--- config.mk ---
export PLATFORM = ihp-sg13g2
export DESIGN_NAME = aludec_seq
export DESIGN_NICKNAME = d
export VERILOG_FILES = /design/src/rtl/aludec_seq.sv
export SDC_FILE = /design/constraint.sdc
export NUM_CORES = 1
export LEC_CHECK = 0
export BUFFER_PORTS_ARGS = -buffer_cell sg13g2_buf_4
export CAP_MARGIN = 40
export CORE_AREA = 20 20 83 86
export CTS_CLUSTER_DIAMETER = 120
export DETAILED_ROUTE_END_ITERATION = 7
export DIE_AREA = 0 0 103 106
export PLACE_DENSITY = 0.59
export SYNTH_ARGS = -nofsm -noshare
export SYNTH_HDL_FRONTEND = slang
export SYNTH_SLANG_ARGS = --single-unit
--- constraint.sdc ---
create_clock -name clk -period 0.8 [get_ports clk]
set_input_delay 0.12 -clock clk [delete_from_list [all_inputs] [get_ports clk]]
set_output_delay 0.12 -clock clk [all_outputs]
set_load 0.01 [all_outputs]
--- src/rtl/aludec_seq.sv ---
// Registered, valid/ready ALU decoder with a multi-cycle MUL execute stall.
// Optional ALUDEC_SEQ_ILLEGAL_EN adds a registered 'illegal' flag for unknown op/funct.
module aludec_seq #(
    parameter int unsigned OP_W       = 4,
    parameter int unsigned FUNCT_W    = 6,
    parameter int unsigned CTRL_W     = 4,
    parameter int unsigned MUL_CYCLES = 4
) (
    input  logic               clk,
    input  logic               reset,
    input  logic               in_valid,
    output logic               in_ready,
    input  logic [OP_W-1:0]    op,
    input  logic [FUNCT_W-1:0] funct,
    output logic               out_valid,
    input  logic               out_ready,
    output logic [CTRL_W-1:0]  alu_control,
    output logic               busy
`ifdef ALUDEC_SEQ_ILLEGAL_EN
    ,
    output logic               illegal
`endif
);

    localparam int unsigned CNT_W = $clog2(MUL_CYCLES) + 1;

    localparam logic [3:0] C_AND  = 4'b0000;
    localparam logic [3:0] C_OR   = 4'b0001;
    localparam logic [3:0] C_ADD  = 4'b0010;
    localparam logic [3:0] C_NOR  = 4'b0011;
    localparam logic [3:0] C_XOR  = 4'b0100;
    localparam logic [3:0] C_SUB  = 4'b0110;
    localparam logic [3:0] C_SLT  = 4'b0111;
    localparam logic [3:0] C_MUL  = 4'b1001;
    localparam logic [3:0] C_SLL  = 4'b1010;
    localparam logic [3:0] C_SRL  = 4'b1101;
    localparam logic [3:0] C_SLTU = 4'b1110;
    localparam logic [3:0] C_SRA  = 4'b1111;

    typedef enum logic [1:0] {
        S_IDLE  = 2'd0,
        S_EXEC  = 2'd1,
        S_VALID = 2'd2
    } state_e;

    state_e             state_q, state_d;
    logic [CNT_W-1:0]   cnt_q, cnt_d;
    logic [CTRL_W-1:0]  ctrl_q, ctrl_d;
    logic               out_valid_q, busy_q;
    logic               accept, load;
    logic [3:0]         dec_code;
    logic               dec_unk, dec_mul;

    // Pure decode of the incoming op/funct; unknown encodings fall back to ADD.
    always_comb begin
        dec_code = C_ADD;
        dec_unk  = 1'b0;
        dec_mul  = 1'b0;
        if (op == '0) begin
            if (|(funct >> 6)) begin
                dec_unk = 1'b1;
            end else begin
                case (funct[5:0])
                    6'b100100: dec_code = C_AND;
                    6'b100101: dec_code = C_OR;
                    6'b100000: dec_code = C_ADD;
                    6'b100010: dec_code = C_SUB;
                    6'b101010: dec_code = C_SLT;
                    6'b100111: dec_code = C_NOR;
                    6'b011000: begin
                        dec_code = C_MUL;
                        dec_mul  = 1'b1;
                    end
                    6'b000000: dec_code = C_SLL;
                    6'b000010: dec_code = C_SRL;
                    6'b100110: dec_code = C_XOR;
                    6'b101011: dec_code = C_SLTU;
                    6'b000011: dec_code = C_SRA;
                    default:   dec_unk  = 1'b1;
                endcase
            end
        end else begin
            case (op)
                OP_W'(1): dec_code = C_ADD;
                OP_W'(2): dec_code = C_AND;
                OP_W'(3): dec_code = C_OR;
                OP_W'(4): dec_code = C_SLT;
                OP_W'(5): dec_code = C_ADD;
                OP_W'(6): dec_code = C_ADD;
                OP_W'(7): dec_code = C_SUB;
                OP_W'(8): dec_code = C_XOR;
                default:  dec_unk  = 1'b1;
            endcase
        end
    end

    assign in_ready = ~reset & ((state_q == S_IDLE) | ((state_q == S_VALID) & out_ready));
    assign accept   = in_valid & in_ready;

    // Next-state: load on accept, count down MUL, drain on out_ready.
    always_comb begin
        state_d = state_q;
        cnt_d   = cnt_q;
        ctrl_d  = ctrl_q;
        load    = 1'b0;
        case (state_q)
            S_IDLE: load = accept;
            S_EXEC: begin
                if (cnt_q == '0) begin
                    state_d = S_VALID;
                end else begin
                    cnt_d = cnt_q - CNT_W'(1);
                end
            end
            S_VALID: begin
                if (out_ready) begin
                    if (accept) begin
                        load = 1'b1;
                    end else begin
                        state_d = S_IDLE;
                    end
                end
            end
            default: state_d = S_IDLE;
        endcase
        if (load) begin
            ctrl_d = CTRL_W'(dec_code);
            if (dec_mul && (MUL_CYCLES > 1)) begin
                state_d = S_EXEC;
                cnt_d   = CNT_W'(MUL_CYCLES - 2);
            end else begin
                state_d = S_VALID;
            end
        end
    end

    always_ff @(posedge clk) begin
        if (reset) begin
            state_q     <= S_IDLE;
            cnt_q       <= '0;
            ctrl_q      <= CTRL_W'(C_ADD);
            out_valid_q <= 1'b0;
            busy_q      <= 1'b0;
        end else begin
            state_q     <= state_d;
            cnt_q       <= cnt_d;
            ctrl_q      <= ctrl_d;
            out_valid_q <= (state_d == S_VALID);
            busy_q      <= (state_d == S_EXEC);
        end
    end

    assign out_valid   = out_valid_q;
    assign busy        = busy_q;
    assign alu_control = ctrl_q;

`ifdef ALUDEC_SEQ_ILLEGAL_EN
    logic ill_q;

    always_ff @(posedge clk) begin
        if (reset) begin
            ill_q <= 1'b0;
        end else if (load) begin
            ill_q <= dec_unk;
        end
    end

    assign illegal = ill_q;
`else
    logic unused_dec_unk;
    assign unused_dec_unk = dec_unk;
`endif

endmodule
# Yosys cells after proc, flatten, opt, wreduce, memory -nomap -nowiden
# Index checks and enable logic that the tools add are counted.
[classes]
addsub = 1
n_eq_ne = 19
muxes = 18
bitwise_logic = 5
reduce_logical = 4
[ops]
columns = ["cell", "count"]
rows = [
  ["$pmux W4 S11", 1],
  ["$eq A6 B6 Y1 const B", 7],
  ["$pmux W3 S5", 1],
  ["$eq A6 B2 Y1 const B", 2],
  ["$mux W3", 4],
  ["$mux W2", 5],
  ["$eq A4 B2 Y1 const B", 2],
  ["$eq A4 B3 Y1 const B", 2],
  ["$eq A6 B5 Y1 const B", 1],
  ["$logic_not A6 Y1", 1],
  ["$pmux W2 S3", 1],
  ["$eq A2 B1 Y1 const B", 2],
  ["$eq A2 B2 Y1 const B", 2],
  ["$eq A4 B4 Y1 const B", 1],
  ["$logic_not A4 Y1", 1],
  ["$mux W1", 4],
  ["$mux W4", 1],
  ["$and A1 B1 Y1", 3],
  ["$logic_not A3 Y1", 1],
  ["$sub A3 B1 Y3 const B", 1],
  ["$logic_not A2 Y1", 1],
  ["$pmux W1 S2", 1],
  ["$not A1 Y1", 1],
  ["$or A1 B1 Y1", 1],
]
[word_totals]
regBits = 11
input_bits = 14
output_inout_bits = 7
word_cells = 52

# Depth between registers and ports, before layout
# Gate-level depths: netlist (run 1).
[logic_depth]
depth_word = 10
ltp_mapped = 6
mapped_depth_nobuf = 4

# Worst setup path before layout (run 1)
# OpenSTA, ideal clock, no wires.
[synth_timing]
path_kind = "register to register"
from = "register state_q[0]"
to = "register state_q[0]"
setup_time_ns = 0.123
arrival_ns = 0.691
t_required_ns = 0.677
slack_ns = -0.013
path_stages_with_launch = 6
path_buffers = 1
period_less_slack_ns = 0.813
path_cell_list = "dfrbpq_1 > nor2_2 > nand3_1 > buf_4 > or3_1 > a21oi_1"
[synth_between]
elab_chain_len = 9
word_cells_on_any_way = 15
classes_between = "2 x eq/ne; 8 x mux; 4 x bitwise; 1 x reduce/logical"
[synth_lines]
columns = ["element", "line_no", "rtl"]
rows = [
  ["start: declaration", "46", "state_e state_q, state_d;"],
  ["start signal: assignment", "145", "state_q <= state_d;"],
  ["$eq A2 B2 Y1", "97, 106", ""],
  ["$and A1 B1 Y1", "97", "assign in_ready = ~reset & ((state_q == S_IDLE) | ((state_q == S_VALID) & out_ready));"],
  ["$or A1 B1 Y1", "97", ""],
  ["$and A1 B1 Y1", "97", ""],
  ["$and A1 B1 Y1", "98", "assign accept = in_valid & in_ready;"],
  ["$mux W2 / $mux W1 (equally long branches)", "117", "if (accept) begin"],
  ["$mux W2 / $mux W1 (equally long branches)", "116", "if (out_ready) begin"],
  ["$pmux W2 S3 / $pmux W1 S2 (equally long branches)", "106", "case (state_q)"],
  ["$mux W2 (*)", "126", "if (load) begin"],
]
# Every way passes the cells marked *; elsewhere a longest branch is shown, timed or not.
# A chain may end at the register's enable or synchronous reset.

# Final worst setup path (run 1)
[layout_timing]
from = "register state_q[1]"
to = "register ctrl_q[2] (netlist: alu_control[2])"
[layout_between]
elab_chain_len = 8
word_cells_on_any_way = 9
classes_between = "1 x eq/ne; 3 x mux; 4 x bitwise; 1 x reduce/logical"
[layout_lines]
columns = ["element", "line_no", "rtl"]
rows = [
  ["$eq A2 B2 Y1", "97, 106", ""],
  ["$and A1 B1 Y1", "97", ""],
  ["$or A1 B1 Y1", "97", ""],
  ["$and A1 B1 Y1", "97", ""],
  ["$and A1 B1 Y1", "98", ""],
  ["$mux W1", "117", ""],
  ["$mux W1", "116", ""],
  ["$pmux W1 S2 (*)", "106", ""],
  ["end signal: assignment", "141", "ctrl_q <= CTRL_W'(C_ADD);"],
  ["end signal: assignment", "147", "ctrl_q <= ctrl_d;"],
  ["end: declaration", "48", "logic [CTRL_W-1:0] ctrl_q, ctrl_d;"],
]
# Marks and branches as above.

==> results of run 1 <==
-- per-layer routing --
layer   vias to the layer above  part of all wire (%)
Metal4                        0                   2.8
Metal3                       19                    36
Metal2                      351                    61
Metal1                      453                     -
Metal5                        -                     0
-- area by class of cell --
| type | instances | share of cell area [%] |
|---|---|---|
| multi-input cells | 73 | 41.89 |
| repair buffers | 52 | 28.87 |
| flip-flops and latches | 9 | 22.36 |
| tie cells | 9 | 3.300 |
| inverters | 7 | 1.925 |
| clock buffers | 3 | 1.375 |
| clock inverters | 1 | 0.2750 |
-- cell families (layout without fill, tap and decap cells) --
kind of cell | after synthesis | count (layout) | synth area share [%]
buffers and inverters | 10 | 63 | 9.129
AO/OA/AOI/OAI | 16 | 16 | 12.80
XOR/XNOR | 2 | 2 | 2.180
AND/OR/NAND/NOR | 52 | 52 | 38.02
multiplexers | 3 | 3 | 4.224
flip-flops | 9 | 9 | 33.11
other | 1 | 9 | 0.5450
-- synthesized netlist by cell type --
cell type	n	share of area, %
a21o_1	2	1.9
a21oi_1	5	3.4
a221oi_1	2	2.2
a22oi_1	4	3.3
and2_1	4	2.7
and3_1	1	0.95
and4_2	1	1.2
buf_16	1	3.4
buf_4	1	1.1
buf_8	1	1.8
dfrbpq_1	9	33
inv_1	7	2.9
mux2_1	2	2.7
mux2_2	1	1.5
nand2_1	3	1.6
nand2b_1	5	3.4
nand3_1	2	1.4
nand3b_1	3	2.9
nand4_1	3	2.5
nor2_1	7	3.8
nor2_2	2	1.6
nor2b_1	3	2.0
nor2b_2	1	0.95
nor3_1	9	6.1
nor3_2	1	1.2
nor4_1	4	3.3
o21ai_1	3	2.0
or2_1	2	1.4
or3_1	1	0.95
tiehi	1	0.55
xnor2_1	1	1.1
xor2_1	1	1.1
-- report_power, final --
part           internal, mW  switching, mW
registers             0.612        0.00381
logic                 0.115         0.0868
clock network        0.0785          0.106
-- state kept, by name, indices dropped and copies added (netlist names) --
name and count:
cnt_q 3, state_q 2, alu_control 4
-- metrics by stage --
step,setup slack [ns],power (mW),setup TNS [ns],utilization (%)
after CTS,-0.03897,1.003,-0.1943,51.01
after global routing,-0.1057,1.046,-0.6954,52.45
after global placement,-0.09922,0.8131,-0.4731,48.27
after detailed placement,-0.07251,0.8167,-0.5776,48.27
final,-0.03088,1.003,-0.1313,52.45
after floorplan,0.005123,0.7222,0,-
-- critical path, stage by stage, from the launching register on --
cell and delay, ns:
dfrbpq_1 0.19, nand2b_1 0.06, nand3_1 0.12, buf_8 0.11, buf_8 0.07, a221oi_1 0.09, a22oi_1 0.08
-- what timing repair did --
item / in CTS / in global routing
pin swaps: 6 / 7
gates resized for setup: 8 / 7
setup buffers: 1 / 3
endpoints found under the setup margin: 10 / 10
hold buffers: 0 / 0
-- path summary, 6_finish.rpt --
| path | start | to |
|---|---|---|
| max reg2reg | state_q[1] | alu_control[2] |
| min reg2reg | alu_control[2] | alu_control[2] |
| max | state_q[1] | alu_control[2] |
| min | in_valid | alu_control[1] |
==> flow_metrics.py, run 1 <==
metrics = {
    "final_layout": {
        "syn_to_final_growth_pct": 48.64,
        "multi_input_area_um2": 829.2,
        "mostFrequentLayoutCell": "buf_1",
        "nets": 169,
        "ff_latch_area_um2": 442.7,
        "n_antenna_cell": 0,
        "finalNonFillerCells": 154,
        "fillerInstances": 244,
        "layout_common_cells": "24 x buf_1, 21 x buf_4, 9 x tiehi",
        "drive_above_1_share_pct": 31.17,
        "design_area_um2": 1980,
    },
    "synth": {
        "synth_seq_cells": 9,
        "syn_area_per_cell_um2": 14.32,
        "synthDistinctLibCells": 32,
        "ys_warn_count": 1,
        "netlist_instances": 93,
        "ys_seq_area_share_pct": 33.11,
        "syn-cell-area_um2": 1332,
    },
    "routing": {
        "metal2_length_mm": 1.889,
        "vias": 823,
        "wl_per_cell_um": 19.95,
        "dr_wl_metal3_mm": 1.097,
        "drt-initial-drc-count": 79,
        "via_per_inst": 5.344,
        "drtAntennaViolNets": 0,
        "drc_errors": 0,
        "dr.pass1.iters": 4,
        "wl_mm": 3.072,
        "route.metal4.wl_um": 85,
    },
    "global_routing": {
        "grt_pass1_wl_mm": 5.076,
        "use_metal3_pct": 5.168,
        "grt_start_max_net_pins": 8,
        "overflow": 0,
        "metal4_usage_pct": 0,
        "grt.busiest_layer": "Metal2",
        "grt_usage_pct": 4.210,
        "grt_pass1_vias": 834,
        "antenna_found_initial": 0,
        "grtUsagemetal2_pct": 12.87,
    },
    "power": {
        "p_leak_nw": 119.8,
        "vdd_drop_max_uv": 3026,
        "power.density_nw_per_um2": 506.6,
    },
    "timing": {
        "setup_ws_ns": -0.03088,
        "hold_viol": 0,
        "finalCriticalPeriod_ns": 0.8309,
        "fmax_mhz": 1204,
        "setup_viol_count_final": 6,
        "finalCritPeriodShare_pct": 103.9,
        "whs_ns": 0.1451,
        "tightest_slew_ns": 0.1761,
        "drv_fanout": 0,
        "slew_headroom_pct": 92.98,
        "fin_skew_ns": 0.001709,
        "rsz0062_at_grt": "true",
        "slew_viol_final": 0,
    },
    "floorplan": {
        "die_area_um2": 10920,
        "die_w_um": 103,
        "start_util_pct": 35.29,
        "taps": 0,
        "pin_count": 21,
        "core-area_um2": 3774,
        "std_cell_rows": 16,
        "fp.dieH_um": 106,
    },
    "setup_path": {
        "required_ns": 0.84,
        "cp_max_fo": 6,
        "worst_r2r_path_depth": 6,
        "worst_ep_arrival_time_ns": 0.87,
        "start_kind": "register",
        "path_class": "reg2reg",
        "crit_path_end_kind": "register",
        "r2r_slack_ns": -0.03,
    },
    "placement": {
        "place_inst": 146,
        "port_buffers": 20,
        "placed_cell_area_um2": 1822,
        "gp_congestion": 0.5082,
        "place_hpwl_mm": 2.510,
    },
    "clocking": {
        "clk_latency_ns": 0.16,
        "cts_tree": "built",
        "htreeDepth": 1,
        "cts_buffer_depth": 2,
        "cts_inserted_buffers": 3,
        "path_clk_slew_ns": 0.06,
        "clock_sinks": 9,
        "root_buffer": "buf_2",
    },
    "hold_path": {
        "hp-class": "in2reg",
        "worstHoldPathCells": 3,
    },
    "outcome": {
        "violations": "negative setup slack",
        "status": "complete, but fails checks",
    },
    "job": {
        "maxCapViolations": 0,
    },
}
(Power assumes the default switching activity.)
==> run 2: changes to the inputs <==
PLACE_DENSITY = 0.66   (was 0.59)
==> run 2 against run 1 <==
Effect of this change: the run still ends with negative setup slack unresolved; design area decreased by 3.7%; non-clock buffer count decreased by 2; utilization decreased by 1.9 points; worst setup slack improved by 0.016 ns; critical path depth decreased by 2; worst hold slack got worse by 0.0085 ns; clock power about the same; highest routed layer unchanged.
==> flow_metrics.py, run 2 (same netlist as run 1, synthesis figures left out) <==
metrics = {
    "outcome": {
        "status": "complete, but fails checks",
        "violations": "negative setup slack",
    },
    "final_layout": {
        "largest_reg_flops": 4,
        "post-route-util_pct": 50.53,
        "layout_common_cells": "26 x buf_1, 20 x buf_4, 9 x tiehi",
        "drive_above_1_share_pct": 26.97,
        "mostFrequentLayoutCell": "buf_1",
        "design_area_um2": 1907,
        "finalNonFillerCells": 152,
        "nets": 167,
        "fillerInstances": 254,
        "n_antenna_cell": 0,
        "syn_to_final_growth_pct": 43.19,
    },
    "placement": {
        "port_buffers": 20,
        "place_hpwl_mm": 2.416,
        "placed_cell_area_um2": 1789,
        "gp_congestion": 0.5273,
        "place_inst": 143,
    },
    "clocking": {
        "path_clk_slew_ns": 0.06,
        "clk_latency_ns": 0.16,
        "htreeDepth": 1,
        "cts_buffer_depth": 2,
        "cts_tree": "built",
        "clock_sinks": 9,
        "cts_inserted_buffers": 3,
        "root_buffer": "buf_2",
    },
    "timing": {
        "setup_viol_count_final": 2,
        "hold_viol": 0,
        "drv_fanout": 0,
        "rsz0062_at_grt": "true",
        "finalCritPeriodShare_pct": 101.9,
        "finalCriticalPeriod_ns": 0.8151,
        "whs_ns": 0.1366,
        "tightest_slew_ns": 0.1397,
        "fmax_mhz": 1227,
        "fin_skew_ns": 0.0009169,
        "slew_headroom_pct": 94.43,
        "slew_viol_final": 0,
        "setup_ws_ns": -0.01510,
    },
    "routing": {
        "wl_per_cell_um": 19.08,
        "dr_wl_metal3_mm": 1.162,
        "dr.pass1.iters": 4,
        "drtAntennaViolNets": 0,
        "route.metal4.wl_um": 70,
        "metal2_length_mm": 1.666,
        "routed.top_layer": "Metal4",
        "drc_errors": 0,
        "wl_mm": 2.900,
        "drt-initial-drc-count": 41,
        "vias": 810,
        "via_per_inst": 5.329,
    },
    "hold_path": {
        "hold_path_end": "alu_control[1]",
        "hp-class": "in2reg",
        "min-delay-start": "in_valid",
        "worstHoldPathCells": 3,
    },
    "global_routing": {
        "grt_start_max_net_pins": 8,
        "grt_pass1_wl_mm": 4.694,
        "grt_pass1_vias": 796,
        "grt_usage_pct": 3.882,
        "antenna_found_initial": 0,
        "overflow": 0,
    },
    "floorplan": {
        "die_area_um2": 10920,
        "pin_count": 21,
        "start_util_pct": 35.29,
        "taps": 0,
        "fp.dieH_um": 106,
        "std_cell_rows": 16,
        "core-area_um2": 3774,
        "die_w_um": 103,
    },
    "setup_path": {
        "slowest_delay_ns": 0.20,
        "required_ns": 0.68,
        "r2r_end": "alu_control[2]",
        "crit_slowest_cell": "dfrbpq_2",
        "start_kind": "register",
        "cp-startpoint": "state_q[0]",
        "crit_chain": "nor2_2 > buf_2 > and2_1 > buf_8",
        "worst_r2r_path_depth": 6,
        "cp_max_fo": 3,
        "crit_path_end_kind": "output port",
        "worst_ep_arrival_time_ns": 0.70,
        "path_class": "reg2out",
        "r2r_slack_ns": 0,
        "r2r_start": "state_q[0]",
    },
    "power": {
        "power.density_nw_per_um2": 522.1,
        "vdd_drop_max_uv": 3066,
        "finalPower_mw": 0.9956,
        "p_leak_nw": 121.6,
    },
    "job": {
        "maxCapViolations": 0,
    },
}
-- run 2: cell count changes in the layout (fill, tap and decap cells not counted), moves of 2 or more --
cell	previous run	this run
buf_1	24	26
buf_2	8	6
nor4_1	1	3
nor4_2	3	1
-- run 2: through the flow --
step	setup WS (ns)	TNS, ns
3_3_place_gp	-0.04758	-0.2449
5_1_grt	-0.05978	-0.3564
6_report	-0.01510	-0.01535
4_1_cts	-0.01957	-0.01957
3_5_place_dp	-0.07002	-0.4111
2_1_floorplan	0.005123	0
-- run 2: how the worst max path moves through the flow --
stage	to	slack, ns	cells past startpoint
floorplan	state_q[0]	0.005	5
global placement	alu_control[2]	-0.05	5
detailed placement	cnt_q[2]	-0.07	6
CTS	in_ready	-0.02	4
global route	state_q[0]	-0.06	5
finish	in_ready	-0.02	4
-- run 2: where the power goes --
part	switching (mW)	internal, mW
Sequential	0.00425	0.613
Combinational	0.0825	0.110
Clock	0.107	0.0785
-- run 2: cell type report --
class / count / area (um^2) / area share [%]
flip-flops and latches: 9 / 444.5 / 23.31
multi-input cells: 73 / 796.5 / 41.77
clock buffers: 3 / 27.22 / 1.427
clock inverters: 1 / 5.443 / 0.2854
tie cells: 9 / 65.32 / 3.425
repair buffers: 50 / 529.8 / 27.78
inverters: 7 / 38.10 / 1.998
-- run 2: routing by layer --
layer	global-route usage (%)	up-vias
Metal1	-	447
Metal2	10.76	347
Metal3	5.563	16
Metal4	0	0
Metal5	0	-
-- run 2: critical path: cells and delay by family, from the launching register on --
| kind | cells | cell delay [ns] |
|---|---|---|
| flops | 1 | 0.20 |
| buf+inv | 2 | 0.17 |
| simple gates | 2 | 0.17 |
-- run 2: repair_timing --
action / 4_1_cts / 5_1_grt
resized for setup: 4 / 6
pin swaps: 3 / 5
gates cloned: 0 / 0
setup buffers: 2 / 3
setup endpoints to repair: 6 / 9
hold buffers: 0 / 0
==> run 3: changes to the inputs <==
SKIP_CTS_REPAIR_TIMING = 1   (was not set)
==> run 3 against run 2 <==
Effect of this change: the flow still finishes with violations (negative setup slack); final cell count shrank 2.0%; largest cell class unchanged; count of clock-buffer cells in the layout stayed put; non-clock buffer count shrank 3; critical path depth unchanged; combinational power about the same; flip-flop and latch count unchanged; worst hold slack gained 0.00084 ns; worst setup slack worse by 0.0047 ns; total power is 0.21% lower.
==> flow_metrics.py, run 3 (same netlist as run 1, synthesis figures left out) <==
metrics = {
    "outcome": {
        "status": "complete, but fails checks",
        "violations": "negative setup slack",
    },
    "timing": {
        "drv_fanout": 0,
        "setup_ws_ns": -0.01979,
        "setup_viol_count_final": 3,
        "fin_skew_ns": 0.0009693,
        "finalCritPeriodShare_pct": 102.5,
        "hold_viol": 0,
        "whs_ns": 0.1375,
        "setup_tns_ns": -0.03741,
        "rsz0062_at_grt": "true",
        "finalCriticalPeriod_ns": 0.8198,
        "tightest_slew_ns": 0.1416,
        "slew_headroom_pct": 94.35,
        "slew_viol_final": 0,
        "fmax_mhz": 1220,
    },
    "global_routing": {
        "grt_pass1_wl_mm": 4.680,
        "overflow": 0,
        "grt_usage_pct": 3.872,
        "antenna_found_initial": 0,
        "grt_pass1_vias": 791,
        "grt_start_max_net_pins": 8,
    },
    "final_layout": {
        "mostFrequentLayoutCell": "buf_1",
        "syn_to_final_growth_pct": 42.37,
        "layout_common_cells": "23 x buf_1, 20 x buf_4, 9 x tiehi",
        "nets": 164,
        "n_antenna_cell": 0,
        "largest_reg_flops": 4,
        "finalNonFillerCells": 149,
        "drive_above_1_share_pct": 28.86,
    },
    "clocking": {
        "cts_inserted_buffers": 3,
        "htreeDepth": 1,
        "path_clk_slew_ns": 0.06,
        "cts_tree": "built",
        "clock_sinks": 9,
        "clk_latency_ns": 0.16,
        "cts_buffer_depth": 2,
        "root_buffer": "buf_2",
    },
    "routing": {
        "drtAntennaViolNets": 0,
        "wl_per_cell_um": 19.54,
        "dr.pass1.iters": 4,
        "drc_errors": 0,
        "wl_mm": 2.912,
        "vias": 813,
        "via_per_inst": 5.456,
        "drt-initial-drc-count": 31,
    },
    "placement": {
        "port_buffers": 20,
        "gp_congestion": 0.5273,
        "place_hpwl_mm": 2.416,
        "place_inst": 143,
    },
    "power": {
        "vdd_drop_max_uv": 3084,
        "p_switching_mw": 0.1935,
        "finalPower_mw": 0.9935,
        "p_leak_nw": 121.9,
        "clkPwrFrac_pct": 18.7,
        "pwr-share-comb_pct": 19.2,
        "p_seq_share_pct": 62.1,
        "power.internal_mw": 0.7998,
        "power.density_nw_per_um2": 524.0,
        "p_sw_share_pct": 19.48,
    },
    "floorplan": {
        "fp.dieH_um": 106,
        "core-area_um2": 3774,
        "die_area_um2": 10920,
        "start_util_pct": 35.29,
        "std_cell_rows": 16,
        "die_w_um": 103,
        "pin_count": 21,
        "taps": 0,
    },
    "hold_path": {
        "hp-class": "in2reg",
        "worstHoldPathCells": 3,
    },
    "setup_path": {
        "slowest_delay_ns": 0.20,
        "crit_chain": "nand2b_1 > buf_2 > and2_1 > buf_8",
        "worst-path-buf-inv": 2,
        "critical_path.top_delay_family": "flip-flops",
        "required_ns": 0.68,
        "worst_r2r_path_depth": 5,
        "crit_slowest_cell": "dfrbpq_2",
        "worst_ep_arrival_time_ns": 0.70,
        "cp_max_fo": 4,
        "path_class": "reg2out",
        "start_kind": "register",
        "crit_path_end_kind": "output port",
        "worstSetupPathDepth": 4,
    },
    "job": {
        "maxCapViolations": 0,
    },
}
run 3: cell types whose count changed in the layout (fill, tap and decap cells not counted), sizes merged:
cell,previous run,this run
buf,53,50
run 3: power groups by stage:
stage                     sequential, mW  combinational [mW]  clock (mW)
after CTS                          0.617               0.183       0.188
after detailed placement           0.627               0.182           0
after global placement             0.627               0.178           0
after floorplan                    0.628              0.0940           0
final                              0.617               0.191       0.185
after global routing               0.617               0.210       0.204
run 3: worst paths after layout:
check	start	end	slack [ns]
max	state_q[1]	in_ready	-0.02
min	in_valid	alu_control[1]	0.14
max reg2reg	state_q[0]	cnt_q[1]	-0.01
min reg2reg	alu_control[2]	alu_control[2]	0.33
run 3: through the flow:
stage                     cell area [um^2]  worst slack [ns]  util (%)
final                                 1896          -0.01979     50.24
after global routing                  1896          -0.06537     50.24
after CTS                             1822          -0.04012     48.27
after detailed placement              1789          -0.07002     47.40
after global placement                1789          -0.04758     47.40
after floorplan                       1392          0.005123         -
run 3: metal layers:
metal   up-vias  GRT usage [%]  wire length (um)
Metal1      442              -                 -
Metal5        -              0                 1
Metal3       17          5.596              1174
Metal2      352          10.67              1684
Metal4        2              0                51
run 3: tightest hold or removal path: stages:
cell      delay (ns)
buf_4           0.06
nand3b_1        0.04
a22oi_1         0.05
run 3: cell type report:
type	instances	area, um^2
clock buffer	3	27.22
clock inverter	1	5.443
fill	256	1878
inverter	7	38.10
multi-input combinational	73	807.4
sequential	9	444.5
tie	9	65.32
timing repair buffer	47	508.0
